This design was run with a modified .lib file in place of the original IHP SG13G2 PDK's. Gate delays, capacitances and power were changed (see the excerpt below), so these are not the results of the original IHP SG13G2. The PDK's .lef, .gds and wire RC files are unchanged.

## config.mk

```make
export PLATFORM = ihp-sg13g2
export DESIGN_NAME = sram_train_ctrl
export DESIGN_NICKNAME = d
export VERILOG_FILES = /design/src/rtl/sram_ctrl_pkg.sv /design/src/rtl/sram_rd_checker.sv /design/src/rtl/sram_train_ctrl.sv
export SDC_FILE = /design/constraint.sdc
export NUM_CORES = 1
export LEC_CHECK = 0
export BUFFER_PORTS_ARGS = -buffer_cell sg13g2_buf_2
export CAP_MARGIN = 10
export CORE_MARGIN = 20
export CORE_UTILIZATION = 40
export CTS_CLUSTER_DIAMETER = 100
export DETAILED_ROUTE_END_ITERATION = 6
export LIB_FILES = /design/modified/sg13g2_stdcell_typ_1p20V_25C.lib
export PLACE_DENSITY = 0.77
export SLEW_MARGIN = 30
export SYNTH_ARGS = -nofsm -noshare
export SYNTH_HDL_FRONTEND = slang
export SYNTH_SLANG_ARGS = --single-unit
```

## constraint.sdc

```tcl
create_clock -name clk -period 1.3 [get_ports clk]
set_input_delay 0.26 -clock clk [delete_from_list [all_inputs] [get_ports clk]]
set_output_delay 0.26 -clock clk [all_outputs]
set_load 0.05 [all_outputs]
```

## src/rtl/sram_ctrl_pkg.sv

```systemverilog
// Shared types, SRAM command encodings and the training pattern for the
// training-SRAM controller.
package sram_ctrl_pkg;

  typedef enum logic [2:0] {
    IDLE,
    TRAIN_WR,
    RD,
    DRAIN,
    DONE
  } state_t;

  // Command bit order is {boot_mode, wren, rden}
  localparam logic [2:0] CMD_IDLE  = 3'b000;
  localparam logic [2:0] CMD_WRITE = 3'b010;
  localparam logic [2:0] CMD_READ  = 3'b101;

  function automatic logic [31:0] exp_word(input logic [31:0] addr);
    return addr + 32'd1;
  endfunction

endpackage

```

## src/rtl/sram_rd_checker.sv

```systemverilog
// Readback compare pipeline and pass/fail status for a training pass.
// A read issued in one cycle is compared against its pattern word in the next.
module sram_rd_checker
  import sram_ctrl_pkg::*;
#(
  parameter int WIDTH = 8,
  parameter int ADDR  = 16,
  parameter int CW    = 5
) (
  input  logic             i_clk,
  input  logic             i_rstn,
  input  logic             i_clear,
  input  logic             i_finish,
  input  logic             i_cmpValid,
  input  logic [ADDR-1:0]  i_cmpAddr,
  input  logic [WIDTH-1:0] i_rdata,
  output logic             o_pass,
  output logic [CW-1:0]    o_errCount,
  output logic [ADDR-1:0]  o_firstErrAddr,
  output logic             o_firstErrValid
);

  logic            r_stgValid;
  logic [ADDR-1:0] r_stgAddr;
  logic            r_pass;
  logic [CW-1:0]   r_errCount;
  logic [ADDR-1:0] r_firstErrAddr;
  logic            r_firstErrValid;

  logic [WIDTH-1:0] w_expWord;
  logic             w_mismatch;
  logic [CW-1:0]    w_errNext;

  assign w_expWord  = WIDTH'(exp_word(32'(r_stgAddr)));
  assign w_mismatch = r_stgValid && (i_rdata != w_expWord);
  assign w_errNext  = r_errCount + CW'(w_mismatch);

  // Pass verdict uses w_errNext so the compare finishing in DRAIN is counted
  always_ff @(posedge i_clk or negedge i_rstn) begin
    if (!i_rstn) begin
      r_stgValid      <= 1'b0;
      r_stgAddr       <= '0;
      r_pass          <= 1'b0;
      r_errCount      <= '0;
      r_firstErrAddr  <= '0;
      r_firstErrValid <= 1'b0;
    end else if (i_clear) begin
      r_stgValid      <= 1'b0;
      r_stgAddr       <= '0;
      r_pass          <= 1'b0;
      r_errCount      <= '0;
      r_firstErrAddr  <= '0;
      r_firstErrValid <= 1'b0;
    end else begin
      r_stgValid <= i_cmpValid;
      r_stgAddr  <= i_cmpAddr;
      r_errCount <= w_errNext;
      if (w_mismatch && !r_firstErrValid) begin
        r_firstErrAddr  <= r_stgAddr;
        r_firstErrValid <= 1'b1;
      end
      if (i_finish) begin
        r_pass <= (w_errNext == '0);
      end
    end
  end

  assign o_pass          = r_pass;
  assign o_errCount      = r_errCount;
  assign o_firstErrAddr  = r_firstErrAddr;
  assign o_firstErrValid = r_firstErrValid;

endmodule

```

## src/rtl/sram_train_ctrl.sv

```systemverilog
// Training-pass sequencer and single-port host arbiter for the training SRAM:
// one pattern-fill write, a full readback with compare, then host access.
module sram_train_ctrl
  import sram_ctrl_pkg::*;
#(
  parameter  int WIDTH = 8,
  parameter  int DEPTH = 16,
  parameter  int ADDR  = 16,
  localparam int CW    = $clog2(DEPTH) + 1
) (
  input  logic             clk,
  input  logic             rstn,
  input  logic             start,
  input  logic             host_req,
  input  logic             host_wr,
  input  logic [ADDR-1:0]  host_addr,
  input  logic [WIDTH-1:0] host_wdata,
  output logic             host_gnt,
  output logic [WIDTH-1:0] host_rdata,
  output logic             host_rvalid,
  output logic             sram_wren,
  output logic             sram_rden,
  output logic             sram_boot_mode,
  output logic             sram_train_mode,
  output logic [WIDTH-1:0] sram_data_in,
  output logic [ADDR-1:0]  sram_addr,
  input  logic [WIDTH-1:0] sram_data_out,
  output logic             busy,
  output logic             done,
  output logic             pass,
  output logic [CW-1:0]    err_count,
  output logic [ADDR-1:0]  first_err_addr,
  output logic             first_err_valid
);

  localparam int              AW      = $clog2(DEPTH);
  localparam logic [AW-1:0]   LAST_RD = AW'(DEPTH - 1);
  localparam logic [ADDR-1:0] DEPTH_A = ADDR'(DEPTH);

  state_t r_state;
  state_t w_nextState;

  logic [AW-1:0] r_rdAddr;
  logic          r_busy;
  logic          r_done;
  logic          r_hostRvalid;
  logic          r_hostInRange;

  logic             w_idleLike;
  logic             w_startAcc;
  logic             w_hostInRange;
  logic             w_gnt;
  logic [2:0]       w_cmd;
  logic             w_trainMode;
  logic [ADDR-1:0]  w_sramAddr;
  logic [WIDTH-1:0] w_sramDataIn;

  assign w_idleLike    = (r_state == IDLE) || (r_state == DONE);
  assign w_startAcc    = start && w_idleLike;
  assign w_hostInRange = host_addr < DEPTH_A;

  always_ff @(posedge clk or negedge rstn) begin
    if (!rstn) begin
      r_state <= IDLE;
    end else begin
      r_state <= w_nextState;
    end
  end

  always_comb begin
    w_nextState = r_state;
    case (r_state)
      IDLE, DONE: if (start) w_nextState = TRAIN_WR;
      TRAIN_WR:   w_nextState = RD;
      RD:         if (r_rdAddr == LAST_RD) w_nextState = DRAIN;
      DRAIN:      w_nextState = DONE;
      default:    w_nextState = IDLE;
    endcase
  end

  // Read pointer rests at zero so the first RD cycle always issues address 0
  always_ff @(posedge clk or negedge rstn) begin
    if (!rstn) begin
      r_rdAddr <= '0;
    end else if (r_state == RD) begin
      r_rdAddr <= r_rdAddr + 1'b1;
    end else begin
      r_rdAddr <= '0;
    end
  end

  always_ff @(posedge clk or negedge rstn) begin
    if (!rstn) begin
      r_busy        <= 1'b0;
      r_done        <= 1'b0;
      r_hostRvalid  <= 1'b0;
      r_hostInRange <= 1'b0;
    end else begin
      if (w_startAcc) begin
        r_busy <= 1'b1;
        r_done <= 1'b0;
      end else if (r_state == DRAIN) begin
        r_busy <= 1'b0;
        r_done <= 1'b1;
      end
      r_hostRvalid  <= w_gnt && !host_wr;
      r_hostInRange <= w_hostInRange;
    end
  end

  // Out-of-range host addresses are granted but never reach the SRAM
  always_comb begin
    w_cmd        = CMD_IDLE;
    w_trainMode  = 1'b0;
    w_sramAddr   = '0;
    w_sramDataIn = '0;
    w_gnt        = 1'b0;
    case (r_state)
      TRAIN_WR: begin
        w_cmd       = CMD_WRITE;
        w_trainMode = 1'b1;
      end
      RD: begin
        w_cmd      = CMD_READ;
        w_sramAddr = ADDR'(r_rdAddr);
      end
      IDLE, DONE: begin
        w_gnt = host_req && !start;
        if (w_gnt && w_hostInRange) begin
          w_sramAddr = host_addr;
          if (host_wr) begin
            w_cmd        = CMD_WRITE;
            w_sramDataIn = host_wdata;
          end else begin
            w_cmd = CMD_READ;
          end
        end
      end
      default: ;
    endcase
  end

  assign sram_boot_mode  = w_cmd[2];
  assign sram_wren       = w_cmd[1];
  assign sram_rden       = w_cmd[0];
  assign sram_train_mode = w_trainMode;
  assign sram_addr       = w_sramAddr;
  assign sram_data_in    = w_sramDataIn;

  assign host_gnt    = w_gnt;
  assign host_rvalid = r_hostRvalid;
  assign host_rdata  = (r_hostRvalid && r_hostInRange) ? sram_data_out : '0;

  assign busy = r_busy;
  assign done = r_done;

  sram_rd_checker #(
    .WIDTH (WIDTH),
    .ADDR  (ADDR),
    .CW    (CW)
  ) u_checker (
    .i_clk           (clk),
    .i_rstn          (rstn),
    .i_clear         (w_startAcc),
    .i_finish        (r_state == DRAIN),
    .i_cmpValid      (r_state == RD),
    .i_cmpAddr       (ADDR'(r_rdAddr)),
    .i_rdata         (sram_data_out),
    .o_pass          (pass),
    .o_errCount      (err_count),
    .o_firstErrAddr  (first_err_addr),
    .o_firstErrValid (first_err_valid)
  );

endmodule

```

## ihp-sg13g2_excerpts/config.mk

```make
# Some lines of ihp-sg13g2/config.mk
# A value set with ?= is a default, which the design's own settings replace.
export DONT_USE_CELLS += \
sg13g2_lgcp_1 \
sg13g2_sighold \
sg13g2_slgcp_1 \
sg13g2_dfrbp_2
export IO_PLACER_V ?= Metal2
export IO_PLACER_H ?= Metal3
export MIN_ROUTING_LAYER    ?= Metal2
export MAX_ROUTING_LAYER    ?= Metal5
```

## ihp-sg13g2_excerpts/tech.lef

```lef
# Some lines of ihp-sg13g2/lef/sg13g2_tech.lef
LAYER Metal2
  TYPE ROUTING ;
  DIRECTION VERTICAL ;
  PITCH 0.48 ;
  WIDTH 0.20 ;
END Metal2
LAYER Metal3
  TYPE ROUTING ;
  DIRECTION HORIZONTAL ;
  PITCH 0.42 ;
  WIDTH 0.20 ;
END Metal3
LAYER Metal4
  TYPE ROUTING ;
  DIRECTION VERTICAL ;
  PITCH 0.48 ;
  WIDTH 0.20 ;
END Metal4
LAYER Metal5
  TYPE ROUTING ;
  DIRECTION HORIZONTAL ;
  PITCH 0.42 ;
  WIDTH 0.20 ;
END Metal5
# Some lines of ihp-sg13g2/lef/sg13g2_stdcell.lef
SITE CoreSite
  CLASS CORE ;
  SIZE 0.48 BY 3.78 ;
END CoreSite
```

## ihp-sg13g2_excerpts/setRC.tcl

```tcl
# Some lines of ihp-sg13g2/setRC.tcl
# kohm/um and pF/um, for estimates until the routed wires are extracted.
set_layer_rc -layer Metal2 -resistance 2.53519E-03 -capacitance 1.69121E-04
set_layer_rc -layer Metal3 -resistance 1.54329E-03 -capacitance 1.82832E-04
set_layer_rc -layer Metal4 -resistance 6.31424E-04 -capacitance 1.66454E-04
set_layer_rc -layer Metal5 -resistance 6.84051E-04 -capacitance 8.57431E-05
set_wire_rc -signal -resistance 2.07259E-03 -capacitance 1.73072E-04
set_wire_rc -clock -resistance 2.48603E-03 -capacitance 1.44812E-04
```

## ihp-sg13g2_excerpts/modified/cells.lib

```liberty
/* modified .lib: these are not the original PDK's values */
/* An excerpt, not the whole library; the values are the modified ones that the flow read. It holds,
   for a selection of cell families, the type with the most total area after synthesis of the first
   run. It also covers part of the worst setup path after synthesis of the first run. Delay tables
   are given for some arcs of that path, cut to the rows and columns near its slews and loads.
   Further tables are examples, with their first few index points only. Other cells, attributes and
   tables are omitted. */
/* /design/modified/sg13g2_stdcell_typ_1p20V_25C.lib (modified) */
library (sg13g2_stdcell_typ_1p20V_25C) {
  delay_model : table_lookup;
  capacitive_load_unit (1,pf);
  leakage_power_unit : "1pW";
  time_unit : "1ns";
  voltage_unit : "1V";
  nom_voltage : 1.2;
  power_lut_template (POWER_7x7ds1) {
    variable_1 : input_transition_time;
    variable_2 : total_output_net_capacitance;
  }
  lu_table_template (TIMING_DELAY_7x7ds1) {
    variable_1 : input_net_transition;
    variable_2 : total_output_net_capacitance;
  }
  power_lut_template (passive_POWER_7x1ds1) {
    variable_1 : input_transition_time;
  }
  cell (sg13g2_a21oi_1) {
    area : 9.072;
    cell_leakage_power : 67.5414;
    pin (Y) {
      direction : "output";
      function : "!((A1*A2)+B1)";
      timing () {
        related_pin : "A1";
        timing_sense : negative_unate;
        timing_type : combinational;
        cell_rise (TIMING_DELAY_7x7ds1) {
          index_1 ("0.0186, 0.0966, 0.174");
          index_2 ("0.001, 0.0234");
          values ( \
            "0.055354, 0.21087", \
            "0.0857244, 0.249171", \
            "0.102349, 0.281373" \
          );
        }
      }
    }
    pin (A1) {
      direction : "input";
      capacitance : 0.00418935;
    }
    pin (A2) {
      direction : "input";
      capacitance : 0.00423879;
    }
    pin (B1) {
      direction : "input";
      capacitance : 0.00400082;
    }
  }
  cell (sg13g2_and2_1) {
    area : 9.072;
    cell_leakage_power : 105.96;
    pin (X) {
      direction : "output";
      function : "(A*B)";
      timing () {
        related_pin : "A";
        timing_sense : positive_unate;
        timing_type : combinational;
        cell_rise (TIMING_DELAY_7x7ds1) {
          index_1 ("0.0186, 0.0966, 0.174");
          index_2 ("0.001, 0.0234, 0.039");
          values ( \
            "0.0649715, 0.13238, 0.175209", \
            "0.0965175, 0.16488, 0.207635", \
            "0.117219, 0.186391, 0.229367" \
          );
        }
      }
      internal_power () {
        related_pin : "B";
        rise_power (POWER_7x7ds1) {
          index_1 ("0.0186, 0.0966, 0.174");
          index_2 ("0.001, 0.0234, 0.039");
          values ( \
            "0.00770789, 0.00810488, 0.0081072", \
            "0.00746471, 0.00782009, 0.00791511", \
            "0.00742041, 0.00771665, 0.00775094" \
          );
        }
      }
    }
    pin (A) {
      direction : "input";
      capacitance : 0.0030765;
    }
    pin (B) {
      direction : "input";
      capacitance : 0.00306871;
    }
  }
  cell (sg13g2_buf_1) {
    area : 7.2576;
    cell_leakage_power : 79.4282;
    pin (X) {
      direction : "output";
      function : "A";
      timing () {
        related_pin : "A";
        timing_sense : positive_unate;
        timing_type : combinational;
        cell_rise (TIMING_DELAY_7x7ds1) {
          index_1 ("0.3294, 0.6408");
          index_2 ("0.039, 0.0648, 0.108");
          values ( \
            "0.273266, 0.352755, 0.48599", \
            "0.32425, 0.403637, 0.536378" \
          );
        }
      }
      internal_power () {
        related_pin : "A";
        rise_power (POWER_7x7ds1) {
          index_1 ("0.0186, 0.0966, 0.174");
          index_2 ("0.001, 0.0234");
          values ( \
            "0.00611443, 0.00655313", \
            "0.00582406, 0.00618365", \
            "0.00586471, 0.0061285" \
          );
        }
      }
    }
    pin (A) {
      direction : "input";
      capacitance : 0.00314611;
    }
  }
  cell (sg13g2_dfrbpq_1) {
    area : 48.9888;
    cell_leakage_power : 357.361;
    pin (Q) {
      direction : "output";
      function : "IQ";
      timing () {
        related_pin : "CLK";
        timing_sense : non_unate;
        timing_type : rising_edge;
        cell_rise (TIMING_DELAY_7x7ds1) {
          index_1 ("0.0186, 0.0966");
          index_2 ("0.001, 0.0234, 0.039");
          values ( \
            "0.12505, 0.177245, 0.211898", \
            "0.155106, 0.207762, 0.242507" \
          );
        }
      }
    }
    pin (CLK) {
      direction : "input";
      capacitance : 0.00384986;
      internal_power () {
        rise_power (passive_POWER_7x1ds1) {
          index_1 ("0.0186, 0.0966, 0.174");
          values ( \
            "0.00784323, 0.00756895, 0.0075877" \
          );
        }
      }
    }
    pin (D) {
      direction : "input";
      capacitance : 0.00197327;
    }
    pin (RESET_B) {
      direction : "input";
      capacitance : 0.00707046;
    }
    ff (IQ,IQN) {
      clear : "RESET_B'";
      clocked_on : "CLK";
      next_state : "D";
    }
  }
  cell (sg13g2_inv_1) {
    area : 5.4432;
    cell_leakage_power : 51.0326;
    pin (Y) {
      direction : "output";
      function : "!(A)";
      timing () {
        related_pin : "A";
        timing_sense : negative_unate;
        timing_type : combinational;
        cell_fall (TIMING_DELAY_7x7ds1) {
          index_1 ("0.174, 0.3294, 0.6408");
          index_2 ("0.001, 0.0234");
          values ( \
            "0.0493987, 0.148857", \
            "0.0626887, 0.198783", \
            "0.080915, 0.27253" \
          );
        }
      }
    }
    pin (A) {
      direction : "input";
      capacitance : 0.00344094;
    }
  }
  cell (sg13g2_mux2_2) {
    area : 19.9584;
    cell_leakage_power : 213.411;
    pin (X) {
      direction : "output";
      function : "(!S*A0)+(S*A1)";
      timing () {
        related_pin : "A0";
        timing_sense : positive_unate;
        timing_type : combinational;
        cell_rise (TIMING_DELAY_7x7ds1) {
          index_1 ("0.0186, 0.0966");
          index_2 ("0.001, 0.0468, 0.078");
          values ( \
            "0.0621079, 0.115756, 0.146262", \
            "0.0881054, 0.142062, 0.172518" \
          );
        }
      }
    }
    pin (A0) {
      direction : "input";
      capacitance : 0.00313245;
    }
    pin (A1) {
      direction : "input";
      capacitance : 0.00324906;
    }
    pin (S) {
      direction : "input";
      capacitance : 0.00569766;
    }
  }
  cell (sg13g2_nand2_1) {
    area : 7.2576;
    cell_leakage_power : 37.373;
    pin (Y) {
      direction : "output";
      function : "!(A*B)";
    }
    pin (A) {
      direction : "input";
      capacitance : 0.00357855;
    }
    pin (B) {
      direction : "input";
      capacitance : 0.00369287;
    }
  }
  cell (sg13g2_nand3_1) {
    area : 9.072;
    pin (Y) {
      direction : "output";
      function : "!(A*B*C)";
      timing () {
        related_pin : "C";
        timing_sense : negative_unate;
        timing_type : combinational;
        cell_fall (TIMING_DELAY_7x7ds1) {
          index_1 ("0.0966, 0.174");
          index_2 ("0.001, 0.0234");
          values ( \
            "0.058025, 0.156634", \
            "0.0699223, 0.175128" \
          );
        }
      }
    }
    pin (A) {
      direction : "input";
      capacitance : 0.00357091;
    }
    pin (B) {
      direction : "input";
      capacitance : 0.00373177;
    }
    pin (C) {
      direction : "input";
      capacitance : 0.00369417;
    }
  }
  cell (sg13g2_nor2_1) {
    area : 7.2576;
    cell_leakage_power : 38.974;
    pin (Y) {
      direction : "output";
      function : "!(A+B)";
    }
    pin (A) {
      direction : "input";
      capacitance : 0.00304068;
    }
    pin (B) {
      direction : "input";
      capacitance : 0.00291906;
    }
  }
  cell (sg13g2_nor4_1) {
    area : 10.8864;
    pin (Y) {
      direction : "output";
      function : "!(A+B+C+D)";
      timing () {
        related_pin : "A";
        timing_sense : negative_unate;
        timing_type : combinational;
        cell_rise (TIMING_DELAY_7x7ds1) {
          index_1 ("0.0186, 0.0966, 0.174");
          index_2 ("0.001, 0.0234");
          values ( \
            "0.119346, 0.39408", \
            "0.145396, 0.420933", \
            "0.162752, 0.440821" \
          );
        }
      }
    }
    pin (A) {
      direction : "input";
      capacitance : 0.00298675;
    }
    pin (B) {
      direction : "input";
      capacitance : 0.003003;
    }
    pin (C) {
      direction : "input";
      capacitance : 0.00297233;
    }
    pin (D) {
      direction : "input";
      capacitance : 0.00283259;
    }
  }
  cell (sg13g2_o21ai_1) {
    area : 9.072;
    cell_leakage_power : 112.71;
    pin (Y) {
      direction : "output";
      function : "!((A1+A2)*B1)";
      timing () {
        related_pin : "A2";
        timing_sense : negative_unate;
        timing_type : combinational;
        cell_rise (TIMING_DELAY_7x7ds1) {
          index_1 ("0.0186, 0.0966");
          index_2 ("0.039, 0.0648");
          values ( \
            "0.310787, 0.481064", \
            "0.345327, 0.515718" \
          );
        }
      }
    }
    pin (A1) {
      direction : "input";
      capacitance : 0.00350641;
    }
    pin (A2) {
      direction : "input";
      capacitance : 0.00347422;
    }
    pin (B1) {
      direction : "input";
      capacitance : 0.00333802;
    }
  }
  cell (sg13g2_or3_2) {
    area : 14.5152;
    cell_leakage_power : 149.939;
    pin (X) {
      direction : "output";
      function : "(A+B+C)";
      timing () {
        related_pin : "A";
        timing_sense : positive_unate;
        timing_type : combinational;
        cell_rise (TIMING_DELAY_7x7ds1) {
          index_1 ("0.0186, 0.0966, 0.174");
          index_2 ("0.001, 0.0468, 0.078");
          values ( \
            "0.059575, 0.118501, 0.153642", \
            "0.094596, 0.154087, 0.189127", \
            "0.119687, 0.180801, 0.215739" \
          );
        }
      }
    }
    pin (A) {
      direction : "input";
      capacitance : 0.00274083;
    }
    pin (B) {
      direction : "input";
      capacitance : 0.00267283;
    }
    pin (C) {
      direction : "input";
      capacitance : 0.00254051;
    }
  }
  cell (sg13g2_tielo) {
    area : 7.2576;
    cell_leakage_power : 51.4847;
    pin (L_LO) {
      direction : "output";
      function : "0";
    }
  }
  cell (sg13g2_xnor2_1) {
    area : 14.5152;
    cell_leakage_power : 105.174;
    pin (Y) {
      direction : "output";
      function : "!(A^B)";
      timing () {
        related_pin : "A";
        timing_sense : non_unate;
        timing_type : combinational;
        cell_rise (TIMING_DELAY_7x7ds1) {
          index_1 ("0.0186, 0.0966");
          index_2 ("0.001, 0.0234");
          values ( \
            "0.0500444, 0.171502", \
            "0.0753828, 0.201096" \
          );
        }
      }
    }
    pin (A) {
      direction : "input";
      capacitance : 0.00618397;
    }
    pin (B) {
      direction : "input";
      capacitance : 0.00559714;
    }
  }
}
```

(results with the modified .lib)
### The excerpt's cells in the synthesized netlist of the first run

Instances and area
* dfrbpq_1: number 27, area of all instances 1322.7 um^2
* and2_1: number 25, area of all instances 226.8 um^2
* buf_1: number 27, area of all instances 196.0 um^2
* o21ai_1: number 11, area of all instances 99.8 um^2
* a21oi_1: number 10, area of all instances 90.7 um^2
* nand2_1: number 12, area of all instances 87.1 um^2
* inv_1: number 15, area of all instances 81.6 um^2
* nor2_1: number 9, area of all instances 65.3 um^2
* nor4_1: number 6, area of all instances 65.3 um^2
* or3_2: number 4, area of all instances 58.1 um^2
* nand3_1: number 5, area of all instances 45.4 um^2
* xnor2_1: number 3, area of all instances 43.5 um^2
* mux2_2: number 2, area of all instances 39.9 um^2
* tielo: number 1, area of all instances 7.3 um^2
* types not in the excerpt (16): number 31, area of all instances 377.2 um^2
* all cells: number 188, area of all instances 2806.7 um^2

### Slew, load and delay along the worst setup path after synthesis of the first run

OpenSTA, ideal clock, no wires.

* path type: input -> output
* input arrival: 0.2600 ns

Arcs
* nor4_1: arc A to Y, edge in and out fall to rise, input slew 0.0000 ns, fanout 1, load 0.0038 pF, cell delay 0.1480 ns
* nand3_1: arc C to Y, edge in and out rise to fall, input slew 0.1302 ns, fanout 2, load 0.0064 pF, cell delay 0.0879 ns
* nor2_1: arc A to Y, edge in and out fall to rise, input slew 0.0655 ns, fanout 6, load 0.0243 pF, cell delay 0.2026 ns
* inv_1: arc A to Y, edge in and out rise to fall, input slew 0.2217 ns, fanout 1, load 0.0033 pF, cell delay 0.0647 ns
* o21ai_1: arc A2 to Y, edge in and out fall to rise, input slew 0.0482 ns, fanout 2, load 0.0532 pF, cell delay 0.4175 ns
* buf_1: arc A to X, edge in and out rise to rise, input slew 0.5235 ns, fanout 1, load 0.0500 pF, cell delay 0.3389 ns

* arrival: 1.5197 ns
* required time: 1.0400 ns
* path slack: -0.4797 ns

(results with the modified .lib)
==> PnR_summary.wiki, run 1 <==
{| class="wikitable"
! Metric !! Value
|-
| Result of the run || finished, violations left
|-
| Failing checks || negative setup slack
|-
| Worst stage delay on the critical path || 200 ps
|-
| Top flip-flop cell by instance count after synthesis || sg13g2_dfrbpq_1
|-
| Slew HR || 87.8%
|-
| Leading cell type in the layout, fill and taps excluded || sg13g2_buf_2
|-
| Highest attainable clock frequency || 0.706 GHz
|-
| Worst Max-Slew Pin Slew || 305 ps
|-
| Number of hold violations in the final report || 0
|-
| Master cell of the clock root buffer || sg13g2_buf_4
|-
| Via count || 1357
|-
| CTS Buf Count || 5
|-
| Ratio of final minimum period to clock period || 109%
|-
| Die Area || 15300 sq um
|-
| Count of mapped cells out of synthesis || 188
|-
| # clock sinks || 27
|-
| DRT iter0 DRCs || 42
|-
| Post-CTS Hold Fix Bufs || 0
|-
| Reported max-cap violation count || 0
|-
| Switching part of the total || 40.7%
|-
| CP startpoint kind || input pin
|-
| Worst path top cell family by delay || buffers and inverters
|-
| Horizontal die dimension || 124 um
|-
| Design Area, Final || 4000 sq um
|-
| RSZ-0062 raised after global routing || yes
|-
| Sum of negative setup slack || -979 ps
|-
| Fraction of the yosys area taken by sequential cells || 47.1%
|-
| Number of max-slew violations in the final report || 0
|-
| Length of the first detailed-routing pass in iterations || 4
|-
| Class of the tightest hold or removal check || in2reg
|-
| CP max stage cell || sg13g2_buf_4
|-
| Input/output buffers || 75
|-
| Floorplan core area || 6630 sq um
|-
| Number of distinct library cells after synthesis || 30
|-
| Maximum number of pins on one net before global-route repair || 9
|-
| Metal3 wire length || 2910 um
|-
| Power Internal || 1710 uW
|-
| Top routing layer in use || Metal4
|-
| Clk pwr share || 13.1%
|-
| Setup slack after placement || -165 ps
|-
| Warnings, synthesis || 1
|-
| Share of power burned in registers || 39.9%
|-
| Number of global-route vias before repair || 1456
|-
| Boundary Pins || 100
|-
| Maximum number of buffers from clock root to sink || 2
|-
| Worst clock skew || 2.95 ps
|-
| Final WL || 6840 um
|-
| CP Depth || 8
|-
| First element of the critical path || host_addr[7]
|-
| Clock tree from TritonCTS || done
|-
| Placed standard-cell area || 3650 sq um
|-
| Area growth, synth to finish || 42.4%
|-
| VDD IR max || 0.00402 V
|-
| Die boundary height || 124 um
|-
| Antenna violations before repair || 0
|-
| Clock latency at the later pin of the worst-skew pair || 230 ps
|-
| Clock edge transition at the registers on the reported setup and hold paths || 60 ps
|-
| Number of design rule violations left after detail routing || 0
|-
| Data arrival time at the worst-slack endpoint || 1160 ps
|-
| Startpoint of the most critical hold path || host_wr
|-
| Number of tap cells inserted || 0
|-
| Aggregate global routing overflow || 0
|-
| Maximum fanout encountered on the critical timing path || 3
|-
| Time the worst path needs with I/O delays and setup || 1420 ps
|-
| Cell-by-cell listing of the critical path || buf_2 > nor4_2 > nand3_1 > nor2_2 > buf_1 > inv_1 > o21ai_1 > buf_4
|-
| Minimum setup slack in the final design || -117 ps
|-
| Mean Syn Cell Area || 14.9 sq um
|-
| First-pass GRT wire length || 10600 um
|-
| Critical path capture point type || output pin
|-
| Max-fanout violation count || 0
|-
| Final Setup Violations || 14
|-
| R2R Path Start || u_checker.r_stgAddr[2]$_DFF_PN0_
|-
| Area of the mapped netlist || 2810 sq um
|-
| WL per Instance || 23.8 um
|-
| RePlAce Congestion || 0.622
|-
| Detailed Place HPWL || 5720 um
|-
| Net total in the final layout || 325
|-
| Combinational Power Share || 47.0%
|-
| Metal4 routed WL || 42 um
|-
| Via/cell ratio || 4.73
|-
| Leakage || 0.160 uW
|-
| Synthesized flop and latch total || 27
|-
| Number of standard-cell rows in the floorplan || 21
|-
| Utilization after layout || 60.3%
|-
| Gr usage total || 6.24%
|-
| Htree depth || 2
|-
| Count of nets left with antenna violations after detail routing || 0
|-
| Fraction of final layout cells with drive strength greater than 1 || 40.4%
|-
| Crit path buf inv count || 4
|-
| Power density over cell area || 723 nW/um^2
|-
| Switching power of the nets || 1180 uW
|-
| Fillcell total || 361
|-
| Required @ worst endpoint || 1040 ps
|-
| Top library cells by usage in the layout, fill and taps aside || 64 x sg13g2_buf_2, 24 x sg13g2_tielo, 23 x sg13g2_dfrbpq_1, 19 x sg13g2_buf_1, 16 x sg13g2_and2_1
|-
| Metal2 WL || 3890 um
|-
| Hold Path Cell Cnt || 2
|-
| Worst Setup Path Type || in2out
|-
| Antenna diode count || 0
|-
| R2R cell count || 8
|-
| Initial standard-cell utilization of the core || 42.3%
|}
sequential cells by signal, indices dropped and copies added, names as in the netlist:
signal and cells:
u_checker.r_stgAddr 4, u_checker.o_firstErrAddr 4, r_rdAddr 4, r_hostInRange 1
busy 1, u_checker.o_firstErrValid 1, u_checker.o_pass 1, r_state 3
done 1, u_checker.o_errCount 5, host_rvalid 1, u_checker.r_stgValid 1
synth_stat cells (2+ instances only):
| master | n | share of area (%) |
|---|---|---|
| sg13g2_dfrbpq_1 | 27 | 47 |
| sg13g2_nor4_1 | 6 | 2.3 |
| sg13g2_nor2_1 | 9 | 2.3 |
| sg13g2_a221oi_1 | 3 | 1.6 |
| sg13g2_nor3_1 | 3 | 0.97 |
| sg13g2_or2_1 | 3 | 0.97 |
| sg13g2_nand2_1 | 12 | 3.1 |
| sg13g2_and2_1 | 25 | 8.1 |
| sg13g2_nand3b_1 | 4 | 1.8 |
| sg13g2_o21ai_1 | 11 | 3.6 |
| sg13g2_mux2_2 | 2 | 1.4 |
| sg13g2_a22oi_1 | 4 | 1.5 |
| sg13g2_buf_1 | 27 | 7.0 |
| sg13g2_xor2_1 | 2 | 1.0 |
| sg13g2_inv_1 | 15 | 2.9 |
| sg13g2_a21oi_1 | 10 | 3.2 |
| sg13g2_nand3_1 | 5 | 1.6 |
| sg13g2_nand2b_1 | 3 | 0.97 |
| sg13g2_xnor2_1 | 3 | 1.6 |
| sg13g2_or3_2 | 4 | 2.1 |
routing by layer:
metal / track usage [%] / vias up
Metal1: - / 799
Metal2: 16.0 / 552
Metal3: 9.73 / 6
Metal4: 0 / 0
Metal5: 0 / -
power groups by stage:
stage,combinational (uW),clock [uW],sequential [uW]
after global placement,1190,0,1150
after floorplan,730,0,1320
after detailed placement,1230,0,1160
after global routing,1470,425,1170
final,1360,378,1150
after CTS,1300,388,1150
path summary, 6_finish.rpt:
check / endpoint / slack (ps)
max: sram_boot_mode / -120
min: host_rvalid$_DFF_PN0_ / 170
max reg2reg: u_checker.o_firstErrAddr[1]$_DFFE_PN0P_ / 80
min reg2reg: u_checker.o_pass$_DFFE_PN0P_ / 250
max in group asynchronous: u_checker.r_stgAddr[2]$_DFF_PN0_ / 640
min in group asynchronous: r_state[1]$_DFFE_PN0P_ / 280
timing repair:
action | 4_1_cts | 5_1_grt
setup buffers | 1 | 2
endpoints found under the setup margin | 19 | 21
gates resized for setup | 35 | 6
pin swaps | 14 | 10
kinds of logic (layout without fill, tap and decap cells):
group,after synthesis,in the layout,share of synthesized area [%]
AO/OA/AOI/OAI,29,29,10.3
XOR/XNOR,5,5,2.59
buffers and inverters,44,120,11.2
flip-flops,27,27,47.1
multiplexers,3,3,2.07
other,1,24,0.259
AND/OR/NAND/NOR,79,79,26.4
metrics by stage:
step	instances	hold WS (ps)	total power (uW)
after detailed placement	278	231	2390
after global placement	277	228	2350
after CTS	285	150	2840
after floorplan	211	221	2050
final	287	169	2890
after global routing	287	147	3070
final cells by class:
class | count | area, sq um | share of cell area [%]
clock buffer | 6 | 81.6 | 2.04
inverter | 15 | 83.5 | 2.09
multi-input combinational | 116 | 1240 | 30.9
sequential | 27 | 1330 | 33.3
tie | 24 | 174 | 4.36
timing repair buffer | 99 | 1090 | 27.3
(Power assumes the default switching activity.)
==> run 2, diff against run 1 <==
--- a/config.mk
+++ b/config.mk
@@ -13,5 +13,5 @@
 export DETAILED_ROUTE_END_ITERATION = 6
 export LIB_FILES = /design/modified/sg13g2_stdcell_typ_1p20V_25C.lib
-export PLACE_DENSITY = 0.77
+export PLACE_DENSITY = 0.74
 export SLEW_MARGIN = 30
 export SYNTH_ARGS = -nofsm -noshare
==> constraint.sdc (replaced) <==
create_clock -name clk -period 1.8 [get_ports clk]
set_input_delay 0.36 -clock clk [delete_from_list [all_inputs] [get_ports clk]]
set_output_delay 0.36 -clock clk [all_outputs]
set_load 0.01 [all_outputs]
(results with the modified .lib)
==> PnR_summary.wiki, run 2 (synthesis results as in run 1) <==
{| class="wikitable"
! Metric !! Value
|-
| Horizontal die dimension || 124 um (unchanged)
|-
| # clock sinks || 27 (unchanged)
|-
| Master cell of the clock root buffer || sg13g2_buf_4
|-
| Time the worst path needs with I/O delays and setup || 1700 ps
|-
| # Post-CTS Setup Buffers || 0 (-1)
|-
| Highest attainable clock frequency || 0.587 GHz
|-
| Leading cell type in the layout, fill and taps excluded || sg13g2_buf_2
|-
| Required @ worst endpoint || 1440 ps (+400 ps)
|-
| Worst stage delay on the critical path || 180 ps (-20 ps)
|-
| Maximum number of pins on one net before global-route repair || 9 (unchanged)
|-
| Design Area, Final || 3580 sq um (-10%)
|-
| Placed standard-cell area || 3490 sq um (-4.3%)
|-
| Maximum number of buffers from clock root to sink || 2 (unchanged)
|-
| Maximum fanout encountered on the critical timing path || 5 (+2)
|-
| WL per Instance || 23.5 um (-1.5%)
|-
| First element of the critical path || host_addr[5]
|-
| Clock edge transition at the registers on the reported setup and hold paths || 60 ps (about the same)
|-
| Htree depth || 2 (unchanged)
|-
| Net total in the final layout || 311 (-4.3%)
|-
| Worst path top cell family by delay || buffers and inverters
|-
| Setup slack after placement || 110 ps (+275 ps)
|-
| Floorplan core area || 6630 sq um (unchanged)
|-
| CTS Buf Count || 5 (unchanged)
|-
| Detailed Place HPWL || 5490 um (-4.0%)
|-
| RSZ-0062 raised after global routing || no
|-
| Top library cells by usage in the layout, fill and taps aside || 77 x sg13g2_buf_2, 27 x sg13g2_dfrbpq_1, 25 x sg13g2_and2_1, 24 x sg13g2_tielo, 15 x sg13g2_inv_1
|-
| Gr usage total || 5.64% (-0.61 points)
|-
| Die Area || 15300 sq um (unchanged)
|-
| Via/cell ratio || 5.00 (+5.7%)
|-
| Critical path capture point type || output pin
|-
| First-pass GRT wire length || 9660 um (-8.8%)
|-
| Cell-by-cell listing of the critical path || buf_2 > nor4_1 > nand3_1 > nor2_1 > buf_1 > inv_1 > o21ai_1 > buf_2
|-
| Leakage || 0.173 uW (+8.2%)
|-
| Aggregate global routing overflow || 0 (unchanged)
|-
| Worst clock skew || 3.37 ps (+0.428 ps)
|-
| R2R Path Start || u_checker.r_stgAddr[1]$_DFF_PN0_
|-
| Worst Setup Path Type || in2out
|-
| Die boundary height || 124 um (unchanged)
|-
| RePlAce Congestion || 0.617 (-0.87%)
|-
| Antenna diode count || 0 (unchanged)
|-
| Utilization after layout || 54.1% (-6.2 points)
|-
| Number of max-slew violations in the final report || 0 (unchanged)
|-
| Startpoint of the most critical hold path || u_checker.o_pass$_DFFE_PN0P_
|-
| Worst Max-Slew Pin Slew || 324 ps (+18.5 ps)
|-
| Length of the first detailed-routing pass in iterations || 4 (unchanged)
|-
| Crit path buf inv count || 4 (unchanged)
|-
| Number of standard-cell rows in the floorplan || 21 (unchanged)
|-
| Final Setup Violations || 0 (-14)
|-
| Input/output buffers || 75 (unchanged)
|-
| Number of global-route vias before repair || 1476 (+1.4%)
|-
| Fillcell total || 405 (+12%)
|-
| Count of nets left with antenna violations after detail routing || 0 (unchanged)
|-
| Class of the tightest hold or removal check || reg2reg
|-
| Clock tree from TritonCTS || done
|-
| Fraction of final layout cells with drive strength greater than 1 || 33.3% (-7.1 points)
|-
| CP most frequent cell || sg13g2_buf_2
|-
| Max-fanout violation count || 0 (unchanged)
|-
| Number of design rule violations left after detail routing || 0 (unchanged)
|-
| CP startpoint kind || input pin
|-
| Flip-flop count of the largest register, all copies and words added || 5 (unchanged)
|-
| Final WL || 6410 um (-6.3%)
|-
| Area growth, synth to finish || 27.7%
|-
| CP max stage cell || sg13g2_buf_1
|-
| Power density over cell area || 474 nW/um^2 (-34%)
|-
| Clock latency at the later pin of the worst-skew pair || 230 ps (about the same)
|-
| Initial standard-cell utilization of the core || 42.3% (unchanged)
|-
| Slew HR || 87.1% (-0.74 points)
|-
| Total chip power || 1700 uW (-41%)
|-
| VDD IR max || 0.00379 V (-5.8%)
|-
| Minimum setup slack in the final design || 96.9 ps (+214 ps)
|-
| DRT iter0 DRCs || 45 (+7.1%)
|-
| Sum of negative setup slack || 0 ps (+979 ps)
|-
| Antenna violations before repair || 0 (unchanged)
|-
| Boundary Pins || 100 (unchanged)
|-
| Via count || 1364 (+0.52%)
|-
| Ratio of final minimum period to clock period || 94.6%
|-
| Result of the run || finished, final reports clean
|-
| Number of tap cells inserted || 0 (unchanged)
|-
| Number of hold violations in the final report || 0 (unchanged)
|-
| Reported max-cap violation count || 0 (unchanged)
|-
| Data arrival time at the worst-slack endpoint || 1340 ps (+180 ps)
|}
[run 2: changes by cell type in the layout (fill, tap and decap cells not counted), moves of 3 or more]
cell and delta:
sg13g2_and2_1 +9, sg13g2_and2_2 -9, sg13g2_buf_1 -10, sg13g2_buf_2 +13, sg13g2_buf_8 -15, sg13g2_dfrbpq_1 +4, sg13g2_dfrbpq_2 -4, sg13g2_nor4_1 +3
sg13g2_nor4_2 -3
[run 2: path summary, 6_finish.rpt]
| path | cells past startpoint | slack, ps | end |
|---|---|---|---|
| min | 2 | 240 | u_checker.o_pass$_DFFE_PN0P_ |
| max reg2reg | 7 | 500 | u_checker.o_errCount[4]$_DFF_PN0_ |
| min reg2reg | 2 | 240 | u_checker.o_pass$_DFFE_PN0P_ |
| max | 8 | 100 | sram_boot_mode |
| min in group asynchronous | 1 | 350 | u_checker.o_errCount[1]$_DFF_PN0_ |
| max in group asynchronous | 2 | 1070 | r_state[1]$_DFFE_PN0P_ |
[run 2: worst register-to-register path, stage by stage, from the launching register on]
cell,delay [ps]
sg13g2_dfrbpq_1,180
sg13g2_and2_2,110
sg13g2_a221oi_1,200
sg13g2_nor4_1,100
sg13g2_nor3_2,180
sg13g2_buf_1,230
sg13g2_o21ai_1,100
sg13g2_a21oi_1,90
[run 2: cell type report]
class	instances	area, sq um	share of cell area [%]
Clock buffer	6	81.6	2.28
Inverter	15	81.6	2.28
Multi-Input combinational cell	116	1170	32.6
Sequential cell	27	1320	36.9
Tie cell	24	174	4.86
Timing Repair Buffer	85	755	21.1
[run 2: per-layer routing]
layer   wire length [um]  track usage (%)
Metal3              3110             9.94
Metal4                34                0
Metal2              3260             12.9
Metal5                 3                0
[run 2: through the flow]
step	cells	hold slack (ps)
2_1_floorplan	211	215
6_report	273	243
5_1_grt	273	255
4_1_cts	273	246
3_3_place_gp	267	227
3_5_place_dp	267	231
[run 2: report_power, final]
| group | switching, uW | internal (uW) | total (uW) |
|---|---|---|---|
| logic | 323 | 271 | 594 |
| registers | 111 | 726 | 837 |
| clock network | 147 | 122 | 269 |
| total | 581 | 1120 | 1700 |
[run 2: timing repair]
action,in CTS,in global routing
endpoints found under the hold margin,0,0
endpoints found under the setup margin,0,4
resized for setup,0,2
hold buffers,0,0
==> run 3, diff against run 2 <==
Settings changed: CORE_UTILIZATION 40 to 41, PLACE_DENSITY 0.74 to 0.78.
Clock period 1.8 ns to 1.38 ns, I/O delays scaled along.
(results with the modified .lib)
==> PnR_summary.wiki, run 3 (synthesis results as in run 1) <==
{| class="wikitable"
! Metric !! Value
|-
| Count of nets left with antenna violations after detail routing || 0 (unchanged)
|-
| Leading cell type in the layout, fill and taps excluded || sg13g2_buf_2
|-
| Boundary Pins || 100 (unchanged)
|-
| Maximum number of pins on one net before global-route repair || 9 (unchanged)
|-
| Most Used Layer, Global Route || Metal2
|-
| Gr usage total || 5.99% (+0.35 points)
|-
| Minimum setup slack in the final design || -3.65 ps (-101 ps)
|-
| Worst path top cell family by delay || simple AND/OR/NAND/NOR gates
|-
| # clock sinks || 27 (unchanged)
|-
| Metal2 Track Usage GR || 14.2% (+1.3 points)
|-
| Hold Path Cell Cnt || 2 (unchanged)
|-
| Highest attainable clock frequency || 0.723 GHz
|-
| Endpoint, Worst Hold || host_rvalid$_DFF_PN0_
|-
| Multi-input gate area || 1210 sq um (+3.9%)
|-
| Die boundary height || 123 um (-0.83%)
|-
| Fillcell total || 360 (-11%)
|-
| CTS Buf Count || 5 (unchanged)
|-
| Required @ worst endpoint || 1100 ps (-340 ps)
|-
| Number of max-slew violations in the final report || 0 (unchanged)
|-
| Top library cells by usage in the layout, fill and taps aside || 77 x sg13g2_buf_2, 25 x sg13g2_dfrbpq_1, 24 x sg13g2_and2_1, 24 x sg13g2_tielo, 22 x sg13g2_buf_1
|-
| Area growth, synth to finish || 36.1%
|-
| Via/cell ratio || 4.84 (-3.0%)
|-
| Failing checks || negative setup slack
|-
| Clock tree from TritonCTS || done
|-
| Critical register-to-register path endpoint || u_checker.o_firstErrAddr[0]$_DFFE_PN0P_
|-
| Worst Max-Slew Pin Slew || 259 ps (-65.4 ps)
|-
| Net total in the final layout || 327 (+5.1%)
|-
| Crit path buf inv count || 3 (-1)
|-
| Slew HR || 89.7% (+2.6 points)
|-
| Horizontal die dimension || 123 um (-0.83%)
|-
| Area taken by flip-flops and latches || 1330 sq um (+0.27%)
|-
| Master cell of the clock root buffer || sg13g2_buf_4
|-
| Detailed Place HPWL || 5440 um (-1.1%)
|-
| Final WL || 6600 um (+2.9%)
|-
| Ratio of final minimum period to clock period || 100%
|-
| Clock edge transition at the registers on the reported setup and hold paths || 60 ps (about the same)
|-
| Setup slack after placement || -56.6 ps (-166 ps)
|-
| R2R Path Start || u_checker.r_stgAddr[1]$_DFF_PN0_
|-
| Aggregate global routing overflow || 0 (unchanged)
|-
| Final Setup Violations || 2 (+2)
|-
| Maximum number of buffers from clock root to sink || 2 (unchanged)
|-
| Die Area || 15100 sq um (-1.7%)
|-
| Initial standard-cell utilization of the core || 42.8% (+0.49 points)
|-
| Final worst hold slack || 175 ps (-68.6 ps)
|-
| Cell-by-cell listing of the critical path || buf_16 > nor4_2 > nand3_1 > nor2_2 > and2_2 > buf_8 > and2_1 > buf_2
|-
| Result of the run || finished, violations left
|-
| Htree depth || 2 (unchanged)
|-
| Critical path capture point type || output pin
|-
| Clock latency at the later pin of the worst-skew pair || 240 ps (about the same)
|-
| Number of hold violations in the final report || 0 (unchanged)
|-
| Fraction of final layout cells with drive strength greater than 1 || 36.0% (+2.7 points)
|-
| Input/output buffers || 75 (unchanged)
|-
| Number of global-route vias before repair || 1492 (+1.1%)
|-
| Startpoint of the most critical hold path || host_wr
|-
| Time the worst path needs with I/O delays and setup || 1380 ps
|-
| Floorplan core area || 6550 sq um (-1.1%)
|-
| Sum of negative setup slack || -4.06 ps (-4.06 ps)
|-
| CP max stage cell || sg13g2_nor4_2
|-
| Power density over cell area || 591 nW/um^2 (+25%)
|-
| Data arrival time at the worst-slack endpoint || 1110 ps (-230 ps)
|-
| Worst Setup Path Type || in2out
|-
| Number of design rule violations left after detail routing || 0 (unchanged)
|-
| Flip-flop count of the largest register, all copies and words added || 5 (unchanged)
|-
| DRT iter0 DRCs || 52 (+16%)
|-
| RePlAce Congestion || 0.632 (+2.4%)
|-
| Number of standard-cell rows in the floorplan || 21 (unchanged)
|-
| Class of the tightest hold or removal check || in2reg
|-
| CP startpoint kind || input pin
|-
| VDD IR max || 0.00469 V (+24%)
|-
| Metal4 track utilization from global routing || 0.185% (+0.19 points)
|-
| Antenna violations before repair || 0 (unchanged)
|-
| First-pass GRT wire length || 9970 um (+3.2%)
|-
| Max-fanout violation count || 0 (unchanged)
|-
| Post-CTS Hold Fix Bufs || 0 (unchanged)
|-
| R2R cell count || 7 (unchanged)
|-
| Via count || 1400 (+2.6%)
|-
| Register-to-register setup slack || 150 ps (-350 ps)
|-
| Worst stage delay on the critical path || 160 ps (-20 ps)
|-
| Number of tap cells inserted || 0 (unchanged)
|-
| Global-route Metal3 utilization || 10.1% (+0.12 points)
|-
| Reported max-cap violation count || 0 (unchanged)
|-
| RSZ-0062 raised after global routing || yes
|-
| Worst clock skew || 4.71 ps (+1.34 ps)
|-
| Leakage || 0.163 uW (-6.1%)
|-
| WL per Instance || 22.8 um (-2.8%)
|-
| Length of the first detailed-routing pass in iterations || 4 (unchanged)
|-
| Antenna diode count || 0 (unchanged)
|-
| Maximum fanout encountered on the critical timing path || 8 (+3)
|}
==> run 3: report_power, final <==
| part | total (uW) | internal, uW | switching [uW] |
|---|---|---|---|
| clock network | 359 | 159 | 200 |
| registers | 1080 | 950 | 134 |
| logic | 817 | 381 | 435 |
==> run 3: worst reg2reg max path, stage by stage (launching register included) <==
cell	delay (ps)
sg13g2_dfrbpq_1	180
sg13g2_and2_2	110
sg13g2_a221oi_1	190
sg13g2_nor4_1	90
sg13g2_nor3_2	180
sg13g2_buf_2	190
sg13g2_o21ai_1	80
sg13g2_a21oi_1	100
==> run 3: area by class of cell <==
| type | count | area share (%) |
|---|---|---|
| inverter | 15 | 2.18 |
| tie | 24 | 4.56 |
| sequential | 27 | 34.7 |
| multi-input combinational | 116 | 31.8 |
| timing repair buffer | 101 | 24.6 |
| clock buffer | 6 | 2.14 |
==> run 3: what timing repair did <==
action                     in CTS  in global routing
resized for setup              10                  4
pin swaps                       8                  9
setup endpoints to repair      13                 15
setup buffers                  13                  0
==> run 3: worst max-delay path by stage <==
stage | start | end | slack, ps | depth (start not counted)
2_1_floorplan | host_addr[5] | sram_data_in[0] | 50 | 6
3_3_place_gp | host_addr[5] | sram_data_in[5] | -30 | 8
3_5_place_dp | host_addr[5] | sram_data_in[6] | -60 | 8
4_1_cts | r_state[0]$_DFFE_PN0P_ | sram_data_in[6] | -2 | 7
5_1_grt | host_addr[9] | sram_data_in[4] | -60 | 8
6_report | host_addr[9] | sram_data_in[6] | -4 | 8
==> run 3: metrics by stage <==
| stage | instances | instance area [sq um] | power [uW] | utilization (%) |
|---|---|---|---|---|
| floorplan | 211 | 2980 | 1630 | - |
| global placement | 272 | 3550 | 1880 | 54.2 |
| detailed placement | 272 | 3550 | 1890 | 54.2 |
| CTS | 291 | 3780 | 2270 | 57.7 |
| global route | 289 | 3820 | 2400 | 58.3 |
| finish | 289 | 3820 | 2260 | 58.3 |
==> run 3: per-layer routing <==
| metal | share of wire [%] | routed length, um | vias up |
|---|---|---|---|
| Metal4 | 0.97 | 64 | 0 |
| Metal2 | 52 | 3420 | 580 |
| Metal1 | - | - | 805 |
| Metal3 | 47 | 3110 | 15 |
| Metal5 | 0 | 0 | - |
